**src/rtl/if_fetch_ctrl.sv**
```systemverilog
// if_fetch_ctrl
// Fetch-stage sequencer. It owns the fetch PC, keeps at most one 64-bit line
// request in flight to the instruction cache, and writes each returned fetch
// block (two 32-bit instructions) into the instruction queue. Queue credits
// gate new requests. Redirects squash the in-flight request and flush the
// queue.
//
// Ports
//   clk_i, rstn_i        clock, asynchronous active-low reset
//   redirect_valid_i/pc  redirect request and target (bits [1:0] ignored)
//   stall_i              holds off new icache requests
//   icache_req_*         line request handshake and line-aligned address
//   icache_resp_*        one-cycle response pulse with the 64-bit block
//   iq_free_i            free instruction-queue slots
//   iq_wr_*              registered block write (data, PC, slot mask)
//   iq_flush_o           one-cycle queue flush after a redirect
//   fetch_pc_o           current fetch PC
`timescale 1ns/1ps
module if_fetch_ctrl #(
  parameter int                   ADDR_SIZE     = 64,
  parameter int                   VADD_SIZE     = 40,
  parameter int                   IBLOCK_BYTE   = 8,
  parameter int                   IQUEUE_DEPTH  = 4,
  parameter logic [ADDR_SIZE-1:0] RESET_ADDRESS = 64'h0
) (
  input  logic                            clk_i,
  input  logic                            rstn_i,
  input  logic                            redirect_valid_i,
  input  logic [ADDR_SIZE-1:0]            redirect_pc_i,
  input  logic                            stall_i,
  output logic                            icache_req_valid_o,
  input  logic                            icache_req_ready_i,
  output logic [VADD_SIZE-1:0]            icache_req_vaddr_o,
  input  logic                            icache_resp_valid_i,
  input  logic [63:0]                     icache_resp_data_i,
  input  logic [$clog2(IQUEUE_DEPTH):0]   iq_free_i,
  output logic                            iq_wr_valid_o,
  output logic [63:0]                     iq_wr_data_o,
  output logic [ADDR_SIZE-1:0]            iq_wr_pc_o,
  output logic [1:0]                      iq_wr_mask_o,
  output logic                            iq_flush_o,
  output logic [ADDR_SIZE-1:0]            fetch_pc_o
);

  localparam int FREE_W = $clog2(IQUEUE_DEPTH) + 1;

  typedef enum logic [1:0] {
    S_IDLE = 2'd0,
    S_REQ  = 2'd1,
    S_WAIT = 2'd2,
    S_KILL = 2'd3
  } state_t;

  state_t                r_state;
  logic [ADDR_SIZE-1:0]  r_pc;
  logic                  r_wr_valid;
  logic [63:0]           r_wr_data;
  logic [ADDR_SIZE-1:0]  r_wr_pc;
  logic [1:0]            r_wr_mask;
  logic                  r_flush;

  logic [1:0]            w_mask;
  logic [FREE_W-1:0]     w_need;
  logic                  w_redirect;
  logic                  w_wr_valid;
  logic                  w_req_valid;
  logic                  w_handshake;
  logic [ADDR_SIZE-1:0]  w_redir_pc;
  logic [ADDR_SIZE-1:0]  w_pc_next;

  // A PC in the upper half of the block only carries one live instruction.
  assign w_mask     = r_pc[2] ? 2'b10 : 2'b11;
  assign w_need     = r_pc[2] ? FREE_W'(1) : FREE_W'(2);
  assign w_redirect = redirect_valid_i && (r_state != S_IDLE);
  assign w_redir_pc = redirect_pc_i & ~ADDR_SIZE'(3);
  assign w_pc_next  = {r_pc[ADDR_SIZE-1:3], 3'b000} + ADDR_SIZE'(IBLOCK_BYTE);

  // A write presented in the same cycle as a redirect is dropped: the queue
  // is about to be flushed anyway.
  assign w_wr_valid = r_wr_valid && !w_redirect;

  // While a write is being presented, iq_free_i does not yet account for it,
  // so no request may be launched on stale credit.
  assign w_req_valid = (r_state == S_REQ) && !stall_i && !w_wr_valid &&
                       (iq_free_i >= w_need);
  assign w_handshake = w_req_valid && icache_req_ready_i;

  assign icache_req_valid_o = w_req_valid;
  assign icache_req_vaddr_o = {r_pc[VADD_SIZE-1:3], 3'b000};
  assign iq_wr_valid_o      = w_wr_valid;
  assign iq_wr_data_o       = r_wr_data;
  assign iq_wr_pc_o         = r_wr_pc;
  assign iq_wr_mask_o       = r_wr_mask;
  assign iq_flush_o         = r_flush;
  assign fetch_pc_o         = r_pc;

  always_ff @(posedge clk_i or negedge rstn_i) begin
    if (!rstn_i) begin
      r_state    <= S_IDLE;
      r_pc       <= RESET_ADDRESS;
      r_wr_valid <= 1'b0;
      r_wr_data  <= '0;
      r_wr_pc    <= '0;
      r_wr_mask  <= '0;
      r_flush    <= 1'b0;
    end else begin
      r_wr_valid <= 1'b0;
      r_flush    <= w_redirect;
      if (w_redirect) begin
        r_pc <= w_redir_pc;
      end
      case (r_state)
        S_IDLE: begin
          r_state <= S_REQ;
        end
        S_REQ: begin
          // A request accepted alongside a redirect still returns data,
          // which must be swallowed in KILL.
          if (w_handshake) begin
            r_state <= w_redirect ? S_KILL : S_WAIT;
          end
        end
        S_WAIT: begin
          if (w_redirect) begin
            r_state <= icache_resp_valid_i ? S_REQ : S_KILL;
          end else if (icache_resp_valid_i) begin
            r_wr_valid <= 1'b1;
            r_wr_data  <= icache_resp_data_i;
            r_wr_pc    <= r_pc;
            r_wr_mask  <= w_mask;
            r_pc       <= w_pc_next;
            r_state    <= S_REQ;
          end
        end
        S_KILL: begin
          if (icache_resp_valid_i) begin
            r_state <= S_REQ;
          end
        end
        default: r_state <= S_IDLE;
      endcase
    end
  end

endmodule

```
**config.mk**
```make
export PLATFORM = ihp-sg13g2
export DESIGN_NAME = if_fetch_ctrl
export DESIGN_NICKNAME = d
export VERILOG_FILES = /design/src/rtl/if_fetch_ctrl.sv
export SDC_FILE = /design/constraint.sdc
export NUM_CORES = 1
export LEC_CHECK = 0
export ABC_AREA = 0
export BUFFER_PORTS_ARGS = -buffer_cell sg13g2_buf_2
export CAP_MARGIN = 30
export CORE_MARGIN = 20
export CORE_UTILIZATION = 36
export DETAILED_ROUTE_END_ITERATION = 7
export SKIP_LAST_GASP = 1
export SYNTH_ARGS = -nofsm -noshare
export SYNTH_HDL_FRONTEND = slang
export SYNTH_SLANG_ARGS = --single-unit
```
**constraint.sdc**
```tcl
create_clock -name clk_i -period 1.4 [get_ports clk_i]
set_input_delay 0.07 -clock clk_i [delete_from_list [all_inputs] [get_ports clk_i]]
set_output_delay 0.07 -clock clk_i [all_outputs]
set_load 0.01 [all_outputs]
```
**ihp-sg13g2_excerpts/config.mk**
```make
# Some lines of ihp-sg13g2/config.mk
# The design's config.mk overrides what is set with ?=.
export DONT_USE_CELLS += \
sg13g2_lgcp_1 \
sg13g2_sighold \
sg13g2_slgcp_1 \
sg13g2_dfrbp_2
export MIN_ROUTING_LAYER    ?= Metal2
export MAX_ROUTING_LAYER    ?= Metal5
```
**ihp-sg13g2_excerpts/tech.lef**
```lef
# Some lines of ihp-sg13g2/lef/sg13g2_tech.lef
LAYER Metal1
  TYPE ROUTING ;
  DIRECTION HORIZONTAL ;
  PITCH 0.42 ;
  WIDTH 0.16 ;
END Metal1
LAYER Metal2
  TYPE ROUTING ;
  DIRECTION VERTICAL ;
  PITCH 0.48 ;
  WIDTH 0.20 ;
END Metal2
LAYER Metal3
  TYPE ROUTING ;
  DIRECTION HORIZONTAL ;
  PITCH 0.42 ;
  WIDTH 0.20 ;
END Metal3
LAYER Metal4
  TYPE ROUTING ;
  DIRECTION VERTICAL ;
  PITCH 0.48 ;
  WIDTH 0.20 ;
END Metal4
LAYER Metal5
  TYPE ROUTING ;
  DIRECTION HORIZONTAL ;
  PITCH 0.42 ;
  WIDTH 0.20 ;
END Metal5
# Some lines of ihp-sg13g2/lef/sg13g2_stdcell.lef
SITE CoreSite
  CLASS CORE ;
  SIZE 0.48 BY 3.78 ;
END CoreSite
```
**ihp-sg13g2_excerpts/setRC.tcl**
```tcl
# Some lines of ihp-sg13g2/setRC.tcl
# Resistance in kohm and capacitance in pF, per um of wire. Final timing uses extracted values instead.
set_layer_rc -layer Metal2 -resistance 2.53519E-03 -capacitance 1.69121E-04
set_layer_rc -layer Metal3 -resistance 1.54329E-03 -capacitance 1.82832E-04
set_layer_rc -layer Metal4 -resistance 6.31424E-04 -capacitance 1.66454E-04
set_layer_rc -layer Metal5 -resistance 6.84051E-04 -capacitance 8.57431E-05
set_wire_rc -signal -resistance 2.07259E-03 -capacitance 1.73072E-04
set_wire_rc -clock -resistance 2.48603E-03 -capacitance 1.44812E-04
```
**ihp-sg13g2_excerpts/cells.lib**
```liberty
/* An excerpt, not the whole library; the values are those that the flow read. Cells: for some kinds
   of gate, the type with the most total area after synthesis of run 1. Some cells of the worst
   setup path after layout of run 1 are included. Some of that path's arcs have their delay table,
   in full. Other cells, attributes and tables are omitted. */
/* ihp-sg13g2/lib/sg13g2_stdcell_typ_1p20V_25C.lib */
library (sg13g2_stdcell_typ_1p20V_25C) {
  delay_model : table_lookup;
  capacitive_load_unit (1,pf);
  leakage_power_unit : "1pW";
  time_unit : "1ns";
  voltage_unit : "1V";
  input_threshold_pct_fall : 50;
  input_threshold_pct_rise : 50;
  nom_temperature : 25;
  nom_voltage : 1.2;
  output_threshold_pct_fall : 50;
  output_threshold_pct_rise : 50;
  slew_lower_threshold_pct_fall : 20;
  slew_lower_threshold_pct_rise : 20;
  slew_upper_threshold_pct_fall : 80;
  slew_upper_threshold_pct_rise : 80;
  operating_conditions (sg13g2_stdcell_typ_1p20V_25C) {
    process : 1;
    temperature : 25;
    voltage : 1.2;
  }
  lu_table_template (TIMING_DELAY_7x7ds1) {
    variable_1 : input_net_transition;
    variable_2 : total_output_net_capacitance;
  }
  cell (sg13g2_buf_4) {
    area : 14.5152;
    pin (X) {
      direction : "output";
      function : "A";
      timing () {
        related_pin : "A";
        timing_sense : positive_unate;
        timing_type : combinational;
        cell_fall (TIMING_DELAY_7x7ds1) {
          index_1 ("0.0186, 0.0966, 0.174, 0.3294, 0.6408, 1.263, 2.5074");
          index_2 ("0.001, 0.0936, 0.156, 0.2592, 0.432, 0.72, 1.2");
          values ( \
            "0.0624446, 0.126646, 0.162059, 0.219971, 0.3164, 0.47678, 0.744084", \
            "0.0998451, 0.165055, 0.200625, 0.258456, 0.354944, 0.515315, 0.782426", \
            "0.124525, 0.191821, 0.227359, 0.285247, 0.381483, 0.541902, 0.809068", \
            "0.159644, 0.231784, 0.267445, 0.325087, 0.421314, 0.581694, 0.848629", \
            "0.206049, 0.287523, 0.324136, 0.381138, 0.476863, 0.636349, 0.903047", \
            "0.260422, 0.356317, 0.393672, 0.451581, 0.546171, 0.704788, 0.970741", \
            "0.316414, 0.433542, 0.476436, 0.536923, 0.632485, 0.792146, 1.05667" \
          );
        }
      }
    }
    pin (A) {
      direction : "input";
      capacitance : 0.00370215;
      rise_capacitance : 0.0038592;
      fall_capacitance : 0.00354511;
    }
  }
  cell (sg13g2_dfrbpq_1) {
    area : 48.9888;
    cell_leakage_power : 510.516;
    pin (Q) {
      direction : "output";
      function : "IQ";
    }
    pin (CLK) {
      direction : "input";
      capacitance : 0.00276968;
      rise_capacitance : 0.00296935;
      fall_capacitance : 0.00253673;
    }
    pin (D) {
      direction : "input";
      capacitance : 0.00141962;
      rise_capacitance : 0.00140953;
      fall_capacitance : 0.00142972;
    }
    pin (RESET_B) {
      direction : "input";
      capacitance : 0.00508666;
      rise_capacitance : 0.00509659;
      fall_capacitance : 0.00507838;
    }
    ff (IQ,IQN) {
      clear : "RESET_B'";
      clocked_on : "CLK";
      next_state : "D";
    }
  }
  cell (sg13g2_mux2_1) {
    area : 18.144;
    cell_leakage_power : 246.339;
    pin (X) {
      direction : "output";
      function : "(!S*A0)+(S*A1)";
    }
    pin (A0) {
      direction : "input";
      capacitance : 0.00278055;
      rise_capacitance : 0.00282301;
      fall_capacitance : 0.00273808;
    }
    pin (A1) {
      direction : "input";
      capacitance : 0.00288461;
      rise_capacitance : 0.0029269;
      fall_capacitance : 0.00284232;
    }
    pin (S) {
      direction : "input";
      capacitance : 0.00505031;
      rise_capacitance : 0.00509659;
      fall_capacitance : 0.00500403;
    }
  }
  cell (sg13g2_nor4_2) {
    area : 21.7728;
    pin (Y) {
      direction : "output";
      function : "!(A+B+C+D)";
      timing () {
        related_pin : "B";
        timing_sense : negative_unate;
        timing_type : combinational;
        cell_rise (TIMING_DELAY_7x7ds1) {
          index_1 ("0.0186, 0.0966, 0.174, 0.3294, 0.6408, 1.263, 2.5074");
          index_2 ("0.001, 0.0468, 0.078, 0.1296, 0.216, 0.36, 0.6");
          values ( \
            "0.106402, 0.381209, 0.565723, 0.870422, 1.38039, 2.23012, 3.64633", \
            "0.131772, 0.407908, 0.592791, 0.898184, 1.40872, 2.25888, 3.6756", \
            "0.148284, 0.429142, 0.614416, 0.91995, 1.43094, 2.28123, 3.69725", \
            "0.171035, 0.469407, 0.655678, 0.961455, 1.47611, 2.32276, 3.73989", \
            "0.198486, 0.541047, 0.735455, 1.04524, 1.55715, 2.40812, 3.82583", \
            "0.229612, 0.652975, 0.869757, 1.19948, 1.724, 2.5772, 3.99471", \
            "0.283305, 0.82364, 1.08197, 1.45514, 2.02385, 2.90841, 4.33699" \
          );
        }
      }
    }
    pin (A) {
      direction : "input";
      capacitance : 0.00575888;
      rise_capacitance : 0.00569235;
      fall_capacitance : 0.0058254;
    }
    pin (B) {
      direction : "input";
      capacitance : 0.00571716;
      rise_capacitance : 0.00569981;
      fall_capacitance : 0.0057345;
    }
    pin (C) {
      direction : "input";
      capacitance : 0.00567206;
      rise_capacitance : 0.00570015;
      fall_capacitance : 0.00564397;
    }
    pin (D) {
      direction : "input";
      capacitance : 0.00553397;
      rise_capacitance : 0.00571868;
      fall_capacitance : 0.00534926;
    }
  }
  cell (sg13g2_o21ai_1) {
    area : 9.072;
    cell_leakage_power : 126.64;
    pin (Y) {
      direction : "output";
      function : "!((A1+A2)*B1)";
    }
    pin (A1) {
      direction : "input";
      capacitance : 0.00337155;
      rise_capacitance : 0.00346418;
      fall_capacitance : 0.00327892;
    }
    pin (A2) {
      direction : "input";
      capacitance : 0.0033406;
      rise_capacitance : 0.00352754;
      fall_capacitance : 0.00315366;
    }
    pin (B1) {
      direction : "input";
      capacitance : 0.00320963;
      rise_capacitance : 0.00329962;
      fall_capacitance : 0.00311964;
    }
  }
}
```
==> Word-level counts from Yosys, hierarchy flattened <==
Index checks and enable logic that the tools add are counted.
{ "totals": {"register_bits": 198, "latchBits": 0, "ram_bits": 0, "romBits": 0, "in_bits": 137, "output_inout_bits": 237, "mem_count": 0} }
{ "classes": {"add_sub_neg": 1, "n_mul": 0, "div": 0, "n_lt_le_gt_ge": 1, "eq_ne": 4, "n_shift": 0, "muxes": 15, "bitwise": 1, "n_reduce_logical": 12} }
{ "ops": {"columns": ["op", "n"], "rows": [
  ["two-way mux 64 bit", 4],
  ["adder 64 x 4 -> 64 bit (second input constant)", 1],
  ["two-way mux 2 bit", 5],
  ["case mux 2 bit (4 select lines)", 1],
  ["logical AND 1 bit", 6],
  ["two-way mux 1 bit", 5],
  ["== test 2 bit (second input constant)", 2],
  [">= comparator 3 x 2 -> 1 bit", 1],
  ["zero test 1 bit", 3],
  ["AND reduction 3 bit", 1],
  ["== test 2 x 1 -> 1 bit (second input constant)", 1],
  ["zero test 2 bit", 1],
  ["inequality test 2 bit (second input constant)", 1],
  ["nonzero test 2 bit", 1],
  ["inverter 1 bit", 1]
]} }

==> Logic depth before layout (Yosys ltp) <==
Gate-level depths: netlist of run 1.
{ "logic_depth": {"depth_word": 10, "ltp_mapped": 9, "depth_no_buf": 5} }

==> Least setup slack after synthesis of run 1 <==
OpenSTA, ideal clock, no wires.
{ "synth_path": {"path_kind": "register to register", "start": "register r_pc[12], in the netlist fetch_pc_o[12]", "end": "register r_pc[52], in the netlist fetch_pc_o[52]", "arrival_ns": 1.290, "required_time_ns": 1.283, "setup_slack_ns": -0.007, "path_stages_with_launch": 10, "n_path_buf": 4, "period_less_slack_ns": 1.407, "cell_sequence": "dfrbpq_1 > buf_2 > nand4_1 > buf_4 > or4_1 > buf_4 > buf_4 > nor4_2 > xor2_1 > a21o_1"} }
{ "synth_between": {"elab_chain_cells": 4} }
{ "synth_lines": {"columns": ["item", "line_no", "text"], "rows": [
  ["from (decl)", "55", "logic [ADDR_SIZE-1:0] r_pc;"],
  ["from (signal assigned)", "110", "r_pc <= w_redir_pc;"],
  ["from (signal assigned)", "131", "r_pc <= w_pc_next;"],
  ["adder 64 x 4 -> 64 bit", "76", "assign w_pc_next = {r_pc[ADDR_SIZE-1:3], 3'b000} + ADDR_SIZE'(IBLOCK_BYTE);"],
  ["two-way mux 64 bit", "126", "end else if (icache_resp_valid_i) begin"],
  ["two-way mux 64 bit", "124", "if (w_redirect) begin"],
  ["two-way mux 64 bit", "112", "case (r_state)"]
]} }
No other way between the ends.
A chain may end at the register's enable or synchronous reset.

==> Worst setup path in the final report of run 1 <==
{ "layout_path": {"start": "register r_pc[6], in the netlist fetch_pc_o[6]", "end": "register r_pc[44], in the netlist fetch_pc_o[44]"} }
The elaborated chain is that of the path after synthesis.

==> The excerpt's cells in the synthesized netlist of run 1 <==
{ "synth_cell_usage": {"columns": ["cell_type", "n", "total_area_um2"], "rows": [
  ["dfrbpq_1", 198, 9699.8],
  ["mux2_1", 122, 2213.6],
  ["o21ai_1", 91, 825.6],
  ["nor4_2", 17, 370.1],
  ["buf_4", 7, 101.6],
  ["other types (30)", 515, 4938.2],
  ["total", 950, 18148.8]
]} }

==> Slew, load and delay along the final worst setup path of run 1 <==
Loads are pin plus wire capacitance. Wire resistance can move a delay away from a plain table lookup.
{ "layout_launch": {"path_kind": "register to register", "launch_clock_arrival_ns": 0.3642} }
{ "layout_path_arcs": {"columns": ["cell_type", "pins", "edge_in_out", "wire_delay_in_ns", "input_transition_ns", "fanout", "output_load_pF", "cell_delay_ns"], "rows": [
  ["dfrbpq_1", "CLK->Q", "rise->rise", 0.0000, 0.0290, 2, 0.0092, 0.1853],
  ["nand4_1", "D->Y", "rise->fall", 0.0001, 0.0472, 1, 0.0104, 0.1672],
  ["buf_4", "A->X", "fall->fall", 0.0002, 0.1453, 2, 0.0171, 0.1269],
  ["or4_1", "D->X", "fall->fall", 0.0003, 0.0321, 1, 0.0090, 0.1760],
  ["buf_8", "A->X", "fall->fall", 0.0000, 0.0597, 7, 0.0678, 0.1044],
  ["buf_8", "A->X", "fall->fall", 0.0040, 0.0417, 4, 0.0278, 0.0835],
  ["nor4_2", "B->Y", "fall->rise", 0.0002, 0.0261, 1, 0.0066, 0.1422],
  ["xor2_1", "B->X", "rise->rise", 0.0000, 0.1159, 1, 0.0105, 0.1667],
  ["a21o_1", "A2->X", "rise->rise", 0.0002, 0.1149, 1, 0.0091, 0.1493]
]} }
{ "layout_capture": {"arrival_ns": 1.6709, "required_time_ns": 1.6419, "setup_slack_ns": -0.0290} }

==> results of run 1 <==
[routing by layer]
layer	wire [µm]	up-vias
Metal3	26200	196
Metal2	28200	4506
Metal1	-	4748
Metal4	1590	0
Metal5	0	-
[layout make-up]
type | instances | share of cell area, %
clock buffers | 49 | 5.78
clock inverters | 6 | 0.126
inverters | 21 | 0.453
multi-input cells | 591 | 27.7
flip-flops and latches | 198 | 37.3
tie cells | 3 | 0.0837
repair buffers | 725 | 28.6
[power by group through the flow]
stage | clock, W | sequential, W | combinational, W
3_5_place_dp | 0 | 0.00884 | 0.00216
2_1_floorplan | 0 | 0.00896 | 0.000842
3_3_place_gp | 0 | 0.00882 | 0.00214
4_1_cts | 0.00528 | 0.00878 | 0.00238
6_report | 0.00524 | 0.00879 | 0.00241
5_1_grt | 0.00554 | 0.00884 | 0.00259
[kinds of logic (layout without fill, tap and decap cells)]
| family | after synthesis | in the layout | share of synthesized area [%] |
|---|---|---|---|
| flip-flops | 198 | 198 | 53.4 |
| XOR/XNOR | 44 | 44 | 3.52 |
| other | 1 | 3 | 0.0400 |
| AO/OA/AOI/OAI | 139 | 139 | 7.37 |
| multiplexers | 122 | 122 | 12.2 |
| buffers and inverters | 160 | 801 | 7.31 |
| AND/OR/NAND/NOR | 286 | 286 | 16.1 |
[per-stage QoR]
step | util, % | area [µm²]
finish | 52.9 | 26000
global route | 52.9 | 26000
CTS | 52.4 | 25700
detailed placement | 45.2 | 22200
global placement | 45.2 | 22200
floorplan | - | 18200
[flip-flops by register name, indices dropped and copies added (netlist names)]
name	flops
fetch_pc_o	64
iq_wr_data_o	64
iq_wr_pc_o	64
iq_wr_mask_o	2
r_state	2
iq_flush_o	1
r_wr_valid	1
[how the worst min path moves through the flow]
stage	startpoint	end	slack [ps]	depth (start not counted)
2_1_floorplan	rstn_i	fetch_pc_o[0]	170	0
3_3_place_gp	redirect_pc_i[24]	fetch_pc_o[24]	230	3
3_5_place_dp	redirect_pc_i[25]	fetch_pc_o[25]	240	3
4_1_cts	redirect_pc_i[61]	fetch_pc_o[61]	5	5
5_1_grt	redirect_pc_i[61]	fetch_pc_o[61]	20	5
6_report	redirect_pc_i[49]	fetch_pc_o[49]	30	5
[worst register-to-register path, stage delays in order, from the launching register on]
cell,delay (ps)
dfrbpq_1,190
nand4_1,170
buf_4,130
or4_1,180
buf_8,100
buf_8,90
nor4_2,140
xor2_1,170
a21o_1,150
[repair_timing]
item / in CTS / in global routing
pin swaps: 11 / 41
hold endpoints to repair: 115 / 0
setup buffers: 5 / 16
hold buffers: 114 / 0
endpoints found under the setup margin: 20 / 45
resized for setup: 9 / 23
[placed cells by master, fill, tap and decap left out, types with 8 or more instances in the layout]
| cell type | count |
|---|---|
| nor4_2 | 23 |
| nand4_1 | 34 |
| dlygate4sd3_1 | 114 |
| mux2_1 | 122 |
| xnor2_1 | 22 |
| dfrbpq_1 | 197 |
| and4_1 | 8 |
| nand2b_1 | 8 |
| xor2_1 | 22 |
| inv_1 | 25 |
| buf_4 | 15 |
| nor3_1 | 14 |
| nor2_1 | 23 |
| buf_1 | 177 |
| or4_1 | 13 |
| buf_8 | 47 |
| o21ai_1 | 91 |
| nand2_1 | 80 |
| a21oi_1 | 20 |
| a22oi_1 | 17 |
| buf_2 | 403 |
| nand3_1 | 34 |
| buf_16 | 18 |
| and3_1 | 13 |
==> out/summary.txt, run 1 <==
Max frequency: 700 MHz
Most common cell in the netlist: dfrbpq_1
Port bufs: 368
Dpl cells: 1,403
Vias: 9,450
NetSw: 0.00334 W
Max_cap viols: 0
TritonCTS buffer count: 49
Largest delay contributor family on the critical path: simple AND/OR/NAND/NOR gates
R2r startpoint: fetch_pc_o[6]
Crit path kind: flip-flop to flip-flop
Relative slew margins: 84.7%
Setup-failing EPs final: 2
CP Depth: 8
Initial antenna violation count: 0
Setup tns final: -30.1 ps
Final net count: 1,726
Register-to-register setup slack: -30 ps
Crit path capture: fetch_pc_o[44]
Routed wire per std cell: 35.1 µm
Gr busiest metal: Metal2
Syn Inst Count: 950
Post-Place Worst Slack: -45.3 ps
WP data required: 1640 ps
Logic pwr share: 14.6%
Cell area after synthesis: 18,100 µm²
Layout Cells excl Fill: 1,593
Area share of the largest cell type after synthesis: 53.4%
Arrival time worst endpoint: 1670 ps
Yosys warnings: 1
CTS H-Tree Depth: 5
Setup crit end kind: flip-flop
Filler cells: 2,632
Grt ovf: 0
Cell mode on critical path: buf_8
Routed Antenna Nets: 0
Number of diodes: 0
DP HPWL: 41,900 µm
Final worst slack: -29.0 ps
Largest net degree at the start of global routing: 17
Max FO, Critical Path: 7
Final Cycle Share: 102%
TritonRoute pass-1 iters: 4
Sequential cell area: 9700 µm²
IO Pins: 374
Multi-input logic area: 7200 µm²
R2R depth: 8
Seq/Total Area, Yosys: 53.4%
Number of global-route vias before repair: 9,844
Failing checks: max-fanout violations, negative setup slack
Startpoint types: flip-flop
Global-route wire length before repair: 79,500 µm
Clk pwr share: 31.9%
Leakage: 1660 nW
RSZ-0062 raised after global routing: yes
PD cells: 632 nW/µm²
Syn_area_per_cell: 19.1 µm²
CP max stage delay: 190 ps
Metal3 usage: 16.8%
CP Cell Sequence: nand4_1, buf_4, or4_1, buf_8, buf_8, nor4_2, xor2_1, a21o_1
Peak supply drop: 14,400 µV
Num rows: 58
Dominant synthesized flop cell: dfrbpq_1
Worst Clk Skew: 7.31 ps
Final WL: 56,000 µm
Crit Reg-Reg Endpoint: fetch_pc_o[44]
CTS root buf: buf_8
Post-synth top cells: dfrbpq_1, mux2_1, o21ai_1
Final min period: 1430 ps
TritonCTS clock tree: done
Drt drc: 0
Max-fanout violation count: 1
TAP cells: 0
Pins over their slew limit: 0
Crit path from: fetch_pc_o[6]
Status: finished, violations left
Worst hold-check path type: input pin to flip-flop
Share of cells above drive strength 1: 32.6%
Switch share: 20.3%
Initial drt markers: 534
Distinct cells, synth: 35
#FFs+latches synth: 198
Starting Density: 36.9%
Metal4 Use GR: 0.485%
Clock tree buffer depth: 3
Metal2 Use GR: 23.9%
Core Region: 49,100 µm²
Worst-path clk slew: 30 ps
Sink Count: 198
Slew @ Worst Pin: 384 ps
Area leader, netlist: dfrbpq_1
Die Height: 265 µm
WHS: 34.9 ps
Internal cell power: 0.0131 W
Final Hold Fails: 0
Placer congestion estimate: 0.547
Area contributors post-synth: dfrbpq_1, mux2_1, o21ai_1, buf_1, nand2_1
Share of power burned in registers: 53.5%
Design Power: 0.0164 W
Total die area: 70,000 µm²
Critical path's slowest cell: dfrbpq_1
Skew-Pair Late Insertion Delay: 370 ps
Buf+Inv Stages, Crit Path: 3
Chip Width: 265 µm
All-Layer GR Usage: 10.1%
Area grow syn2layout: 43.4%
Detailed-route vias per instance: 5.93
No activity file was read; power rests on OpenSTA's default activity.
==> inputs of run 2 (changes only) <==
RECOVER_POWER = 100   (was default)
==> run 2 against run 1 <==
Net effect: the flow still finishes with violations (max-fanout violations, negative setup slack); via count increased by 0.32%; setup slack improved by 7.0 ps; final cell count unchanged; clock skew about the same; critical endpoint unchanged.
==> out/summary.txt, run 2 (synthesized netlist as in run 1, its figures left out) <==
Final Core Density: 52.3%
Setup crit end kind: flip-flop
Number of diodes: 0
Detailed-route vias per instance: 5.95
Leakage: 1660 nW
Slew @ Worst Pin: 387 ps
Final net count: 1,726
TAP cells: 0
Max FO, Critical Path: 7
Routed Antenna Nets: 0
Metal3 WL post-DR: 26,100 µm
CTS H-Tree Depth: 5
Buf+Inv Stages, Crit Path: 3
Final Cycle Share: 102%
Worst Clk Skew: 7.45 ps
Die Height: 265 µm
Placer congestion estimate: 0.547
Metal4 wire length: 1530 µm
Worst-path clk slew: 30 ps
Arrival time worst endpoint: 1660 ps
Peak supply drop: 14,600 µV
Global-route wire length before repair: 79,500 µm
Chip Width: 265 µm
CTS root buf: buf_8
Port bufs: 368
PD cells: 635 nW/µm²
Max_cap viols: 0
Worst hold-check path type: input pin to flip-flop
Cell Area, Placed: 22,200 µm²
Sink Count: 198
TritonCTS buffer count: 49
Gr busiest metal: Metal2
Total die area: 70,000 µm²
Initial antenna violation count: 0
Critical path's slowest cell: dfrbpq_1
Post-route cell area: 25,700 µm²
RSZ-0062 raised after global routing: yes
TritonRoute pass-1 iters: 5
Routed wire per std cell: 35.0 µm
Number of global-route vias before repair: 9,844
Grt ovf: 0
IO Pins: 374
Crit path kind: flip-flop to flip-flop
Largest delay contributor family on the critical path: simple AND/OR/NAND/NOR gates
Share of cells above drive strength 1: 23.4%
Metal2 Use GR: 23.9%
Relative slew margins: 84.6%
Final Hold Fails: 0
Final WL: 55,700 µm
Core Region: 49,100 µm²
CP Cell Sequence: nand4_1, buf_4, or4_1, buf_8, buf_8, nor4_2, xor2_1, a21o_1
Metal4 Use GR: 0.485%
Starting Density: 36.9%
Status: finished, violations left
Max-fanout violation count: 1
Cell mode on critical path: buf_8
Clock tree buffer depth: 3
CP max stage delay: 190 ps
WL Metal2: 28,100 µm
Pins over their slew limit: 0
Num rows: 58
Initial drt markers: 481
All-Layer GR Usage: 10.1%
Area grow syn2layout: 41.6%
Final min period: 1420 ps
Skew-Pair Late Insertion Delay: 370 ps
Most frequent cells in the layout: buf_1, buf_2, dfrbpq_1
Vias: 9,480
Failing checks: max-fanout violations, negative setup slack
Final worst slack: -21.9 ps
DP HPWL: 41,900 µm
Largest net degree at the start of global routing: 17
WP data required: 1640 ps
Metal3 usage: 16.8%
Setup-failing EPs final: 1
Most common cell after layout, fill and taps aside: buf_1
Max frequency: 703 MHz
Drt drc: 0
TritonCTS clock tree: done
Startpoint types: flip-flop
## run 2: changes by cell type in the layout (fill, tap and decap cells not counted)
| cell | change |
|---|---|
| buf_16 | -1 |
| buf_8 | -1 |
| buf_2 | -144 |
| buf_1 | +146 |
## run 2: where the power goes
| group | total [W] | internal [W] | switching [W] |
|---|---|---|---|
| clock network | 0.00525 | 0.00341 | 0.00184 |
| registers | 0.00878 | 0.00852 | 0.000263 |
| logic | 0.00230 | 0.00107 | 0.00123 |
| total | 0.0163 | 0.0130 | 0.00333 |
## run 2: final timing paths
kind                                    from               to  slack, ps  cells after the start
max                            fetch_pc_o[6]   fetch_pc_o[44]        -20                      8
min                        redirect_pc_i[49]   fetch_pc_o[49]         30                      5
max reg2reg                    fetch_pc_o[6]   fetch_pc_o[44]        -20                      8
min reg2reg                  iq_wr_mask_o[1]  iq_wr_mask_o[1]        280                      1
max in group asynchronous             rstn_i   fetch_pc_o[25]         90                      6
min in group asynchronous             rstn_i   fetch_pc_o[42]        410                      2
## run 2: tightest hold or removal path: cells and delay by family
| family | cells | cell delay [ps] |
|---|---|---|
| and+or+nand+nor | 1 | 50 |
| buffers and inverters | 1 | 70 |
| AOI/OAI and AO/OA | 3 | 180 |
## run 2: area by class of cell
| class | instances | area (µm²) |
|---|---|---|
| clock buffers | 49 | 1500 |
| multi-input cells | 591 | 7200 |
| fillers | 2717 | 23400 |
| inverters | 21 | 118 |
| clock inverters | 6 | 32.7 |
| flip-flops and latches | 198 | 9700 |
| tie cells | 3 | 21.8 |
| repair buffers | 725 | 7130 |
## run 2: repair_timing
action	CTS	global route
resized for setup	9	23
hold buffers	114	0
endpoints found under the hold margin	115	0
pin swaps	11	41
setup buffers	5	16
setup endpoints to repair	20	45
## run 2: metal layers
| metal | part of all wire (%) | vias to the layer above |
|---|---|---|
| Metal5 | 0 | - |
| Metal4 | 2.7 | 0 |
| Metal3 | 47 | 203 |
| Metal2 | 50 | 4532 |
| Metal1 | - | 4745 |
## run 2: per-stage QoR
step,hold WS [ps],instances,TNS (ps),setup WS [ps],power (W)
floorplan,166,952,0,5.18,0.00980
global route,15.8,1593,-1820,-110,0.0169
finish,34.8,1593,-21.9,-21.9,0.0163
detailed placement,237,1403,-332,-45.3,0.0110
global placement,232,1401,-523,-59.8,0.0110
CTS,5.04,1577,-107,-26.2,0.0164
==> inputs of run 3 (changes only) <==
CAP_MARGIN = 20   (was 30)
CORE_UTILIZATION = 45   (was 36)
PLACE_DENSITY = 0.76   (was default)
==> run 3 against run 2 <==
Net effect: the run still ends with max-fanout violations, negative setup slack unresolved; core utilization increased by 12 points; wire length decreased by 0.24%; clock skew increased by 11 ps; largest power group unchanged; highest routed layer unchanged.
==> out/summary.txt, run 3 (synthesized netlist as in run 1, its figures left out) <==
Status: finished, violations left
Failing checks: max-fanout violations, negative setup slack
Leakage: 1080 nW
RSZ-0062 raised after global routing: yes
WP data required: 1640 ps
All-Layer GR Usage: 12.2%
Grt ovf: 0
CTS root buf: buf_8
Share of cells above drive strength 1: 16.6%
TritonCTS buffer count: 49
Most frequent cells in the layout: buf_1, dfrbpq_1, buf_2
Max frequency: 704 MHz
Layout Cells excl Fill: 1,581
DP HPWL: 40,300 µm
Final WL: 55,600 µm
Drt drc: 0
Num rows: 52
Worst Clk Skew: 18.8 ps
Critical path's slowest cell: or4_1
TritonCTS clock tree: done
Number of global-route vias before repair: 9,791
Global-route wire length before repair: 80,300 µm
Final Hold Fails: 0
Pins over their slew limit: 0
Worst hold-check path type: input pin to flip-flop
Hold Path Depth: 4
WL Metal2: 28,000 µm
Filler cells: 1,929
CTS H-Tree Depth: 5
Skew-Pair Late Insertion Delay: 380 ps
Hold endpoint: fetch_pc_o[40]
Final net count: 1,714
Arrival time worst endpoint: 1660 ps
Total die area: 58,000 µm²
Routed wire per std cell: 35.2 µm
Max_cap viols: 0
Most common cell after layout, fill and taps aside: buf_1
Worst-path clk slew: 30 ps
Register-to-register setup slack: -20 ps
Peak supply drop: 11,000 µV
Max FO, Critical Path: 7
Vias: 9,733
Relative slew margins: 88.6%
Cell Area, Placed: 22,100 µm²
Startpoint types: flip-flop
Crit Reg-Reg Endpoint: fetch_pc_o[40]
Design Power: 0.0163 W
Largest net degree at the start of global routing: 17
Dpl cells: 1,394
Final worst slack: -20.4 ps
Initial drt markers: 725
Post-route cell area: 25,300 µm²
R2R depth: 8
Setup-failing EPs final: 1
Chip Width: 241 µm
Area grow syn2layout: 39.5%
Die Height: 241 µm
TAP cells: 0
Detailed-route vias per instance: 6.16
Initial antenna violation count: 0
Top sig layer: Metal4
Final Cycle Share: 101%
Crit path kind: flip-flop to flip-flop
Placer congestion estimate: 0.621
Final min period: 1420 ps
TritonRoute pass-1 iters: 4
Sequential cell area: 9710 µm²
IO Pins: 374
Core Region: 39,400 µm²
Starting Density: 46.0%
Slew @ Worst Pin: 285 ps
Metal4 wire length: 2600 µm
WHS: 31.0 ps
Routed Antenna Nets: 0
R2r startpoint: fetch_pc_o[24]
CP max stage delay: 200 ps
Multi-input logic area: 7170 µm²
Port bufs: 368
PD cells: 643 nW/µm²
Sink Count: 198
CP Cell Sequence: nand4_1, buf_1, or4_1, buf_8, buf_16, nor3_1, o21ai_1, a22oi_1
Clock tree buffer depth: 3
Setup crit end kind: flip-flop
Max-fanout violation count: 1
Metal3 WL post-DR: 24,900 µm
Hold wc startpoint: redirect_pc_i[40]
Number of diodes: 0
run 3: cell count changes in the layout (fill, tap and decap cells not counted), sizes merged:
cell | previous run | this run
buf | 660 | 646
dlygate4sd3 | 114 | 116
run 3: worst max path at each step:
stage | from | endpoint | slack, ps | cells after the start
after floorplan | fetch_pc_o[6] | fetch_pc_o[52] | 5 | 9
after global placement | fetch_pc_o[33] | fetch_pc_o[54] | -40 | 7
after detailed placement | icache_resp_valid_i | iq_wr_data_o[59] | -90 | 7
after CTS | r_state[1] | icache_req_valid_o | -40 | 7
after global routing | fetch_pc_o[26] | fetch_pc_o[40] | -110 | 8
final | fetch_pc_o[24] | fetch_pc_o[40] | -20 | 8
run 3: critical path, delay by kind of cell, from the launching register on:
kind	cells	cell delay (ps)
AO/OA/AOI/OAI	2	230
buffers and inverters	3	310
flip-flops	1	180
AND/OR/NAND/NOR	3	560
run 3: final cells by class:
type / instances / share of cell area (%)
Clock buffer: 49 / 5.94
Inverter: 21 / 0.480
Timing Repair Buffer: 713 / 26.7
Sequential cell: 198 / 38.3
Multi-Input combinational cell: 591 / 28.3
Tie cell: 3 / 0.0860
Clock inverter: 6 / 0.129
run 3: metal layers:
metal | vias up | track usage, %
Metal5 | - | 0
Metal4 | 0 | 0.795
Metal3 | 340 | 19.3
Metal2 | 4689 | 30.1
Metal1 | 4704 | -
run 3: timing repair:
action,in CTS,in global routing
setup buffers,4,13
hold endpoints to repair,116,0
hold buffers,116,0
resized for setup,5,30
pin swaps,1,27
endpoints found under the setup margin,49,47
run 3: report_power, final:
group,switching [W],total [W],internal (W)
clock network,0.00183,0.00524,0.00341
logic,0.00124,0.00225,0.00101
registers,0.000280,0.00880,0.00852
run 3: per-stage QoR:
step / util, % / TNS, ps / setup slack, ps
2_1_floorplan: - / 0 / 5.18
3_3_place_gp: 56.0 / -407 / -35.8
3_5_place_dp: 56.0 / -1390 / -91.5
4_1_cts: 64.8 / -41.6 / -41.6
5_1_grt: 64.2 / -1690 / -113
6_report: 64.2 / -20.4 / -20.4
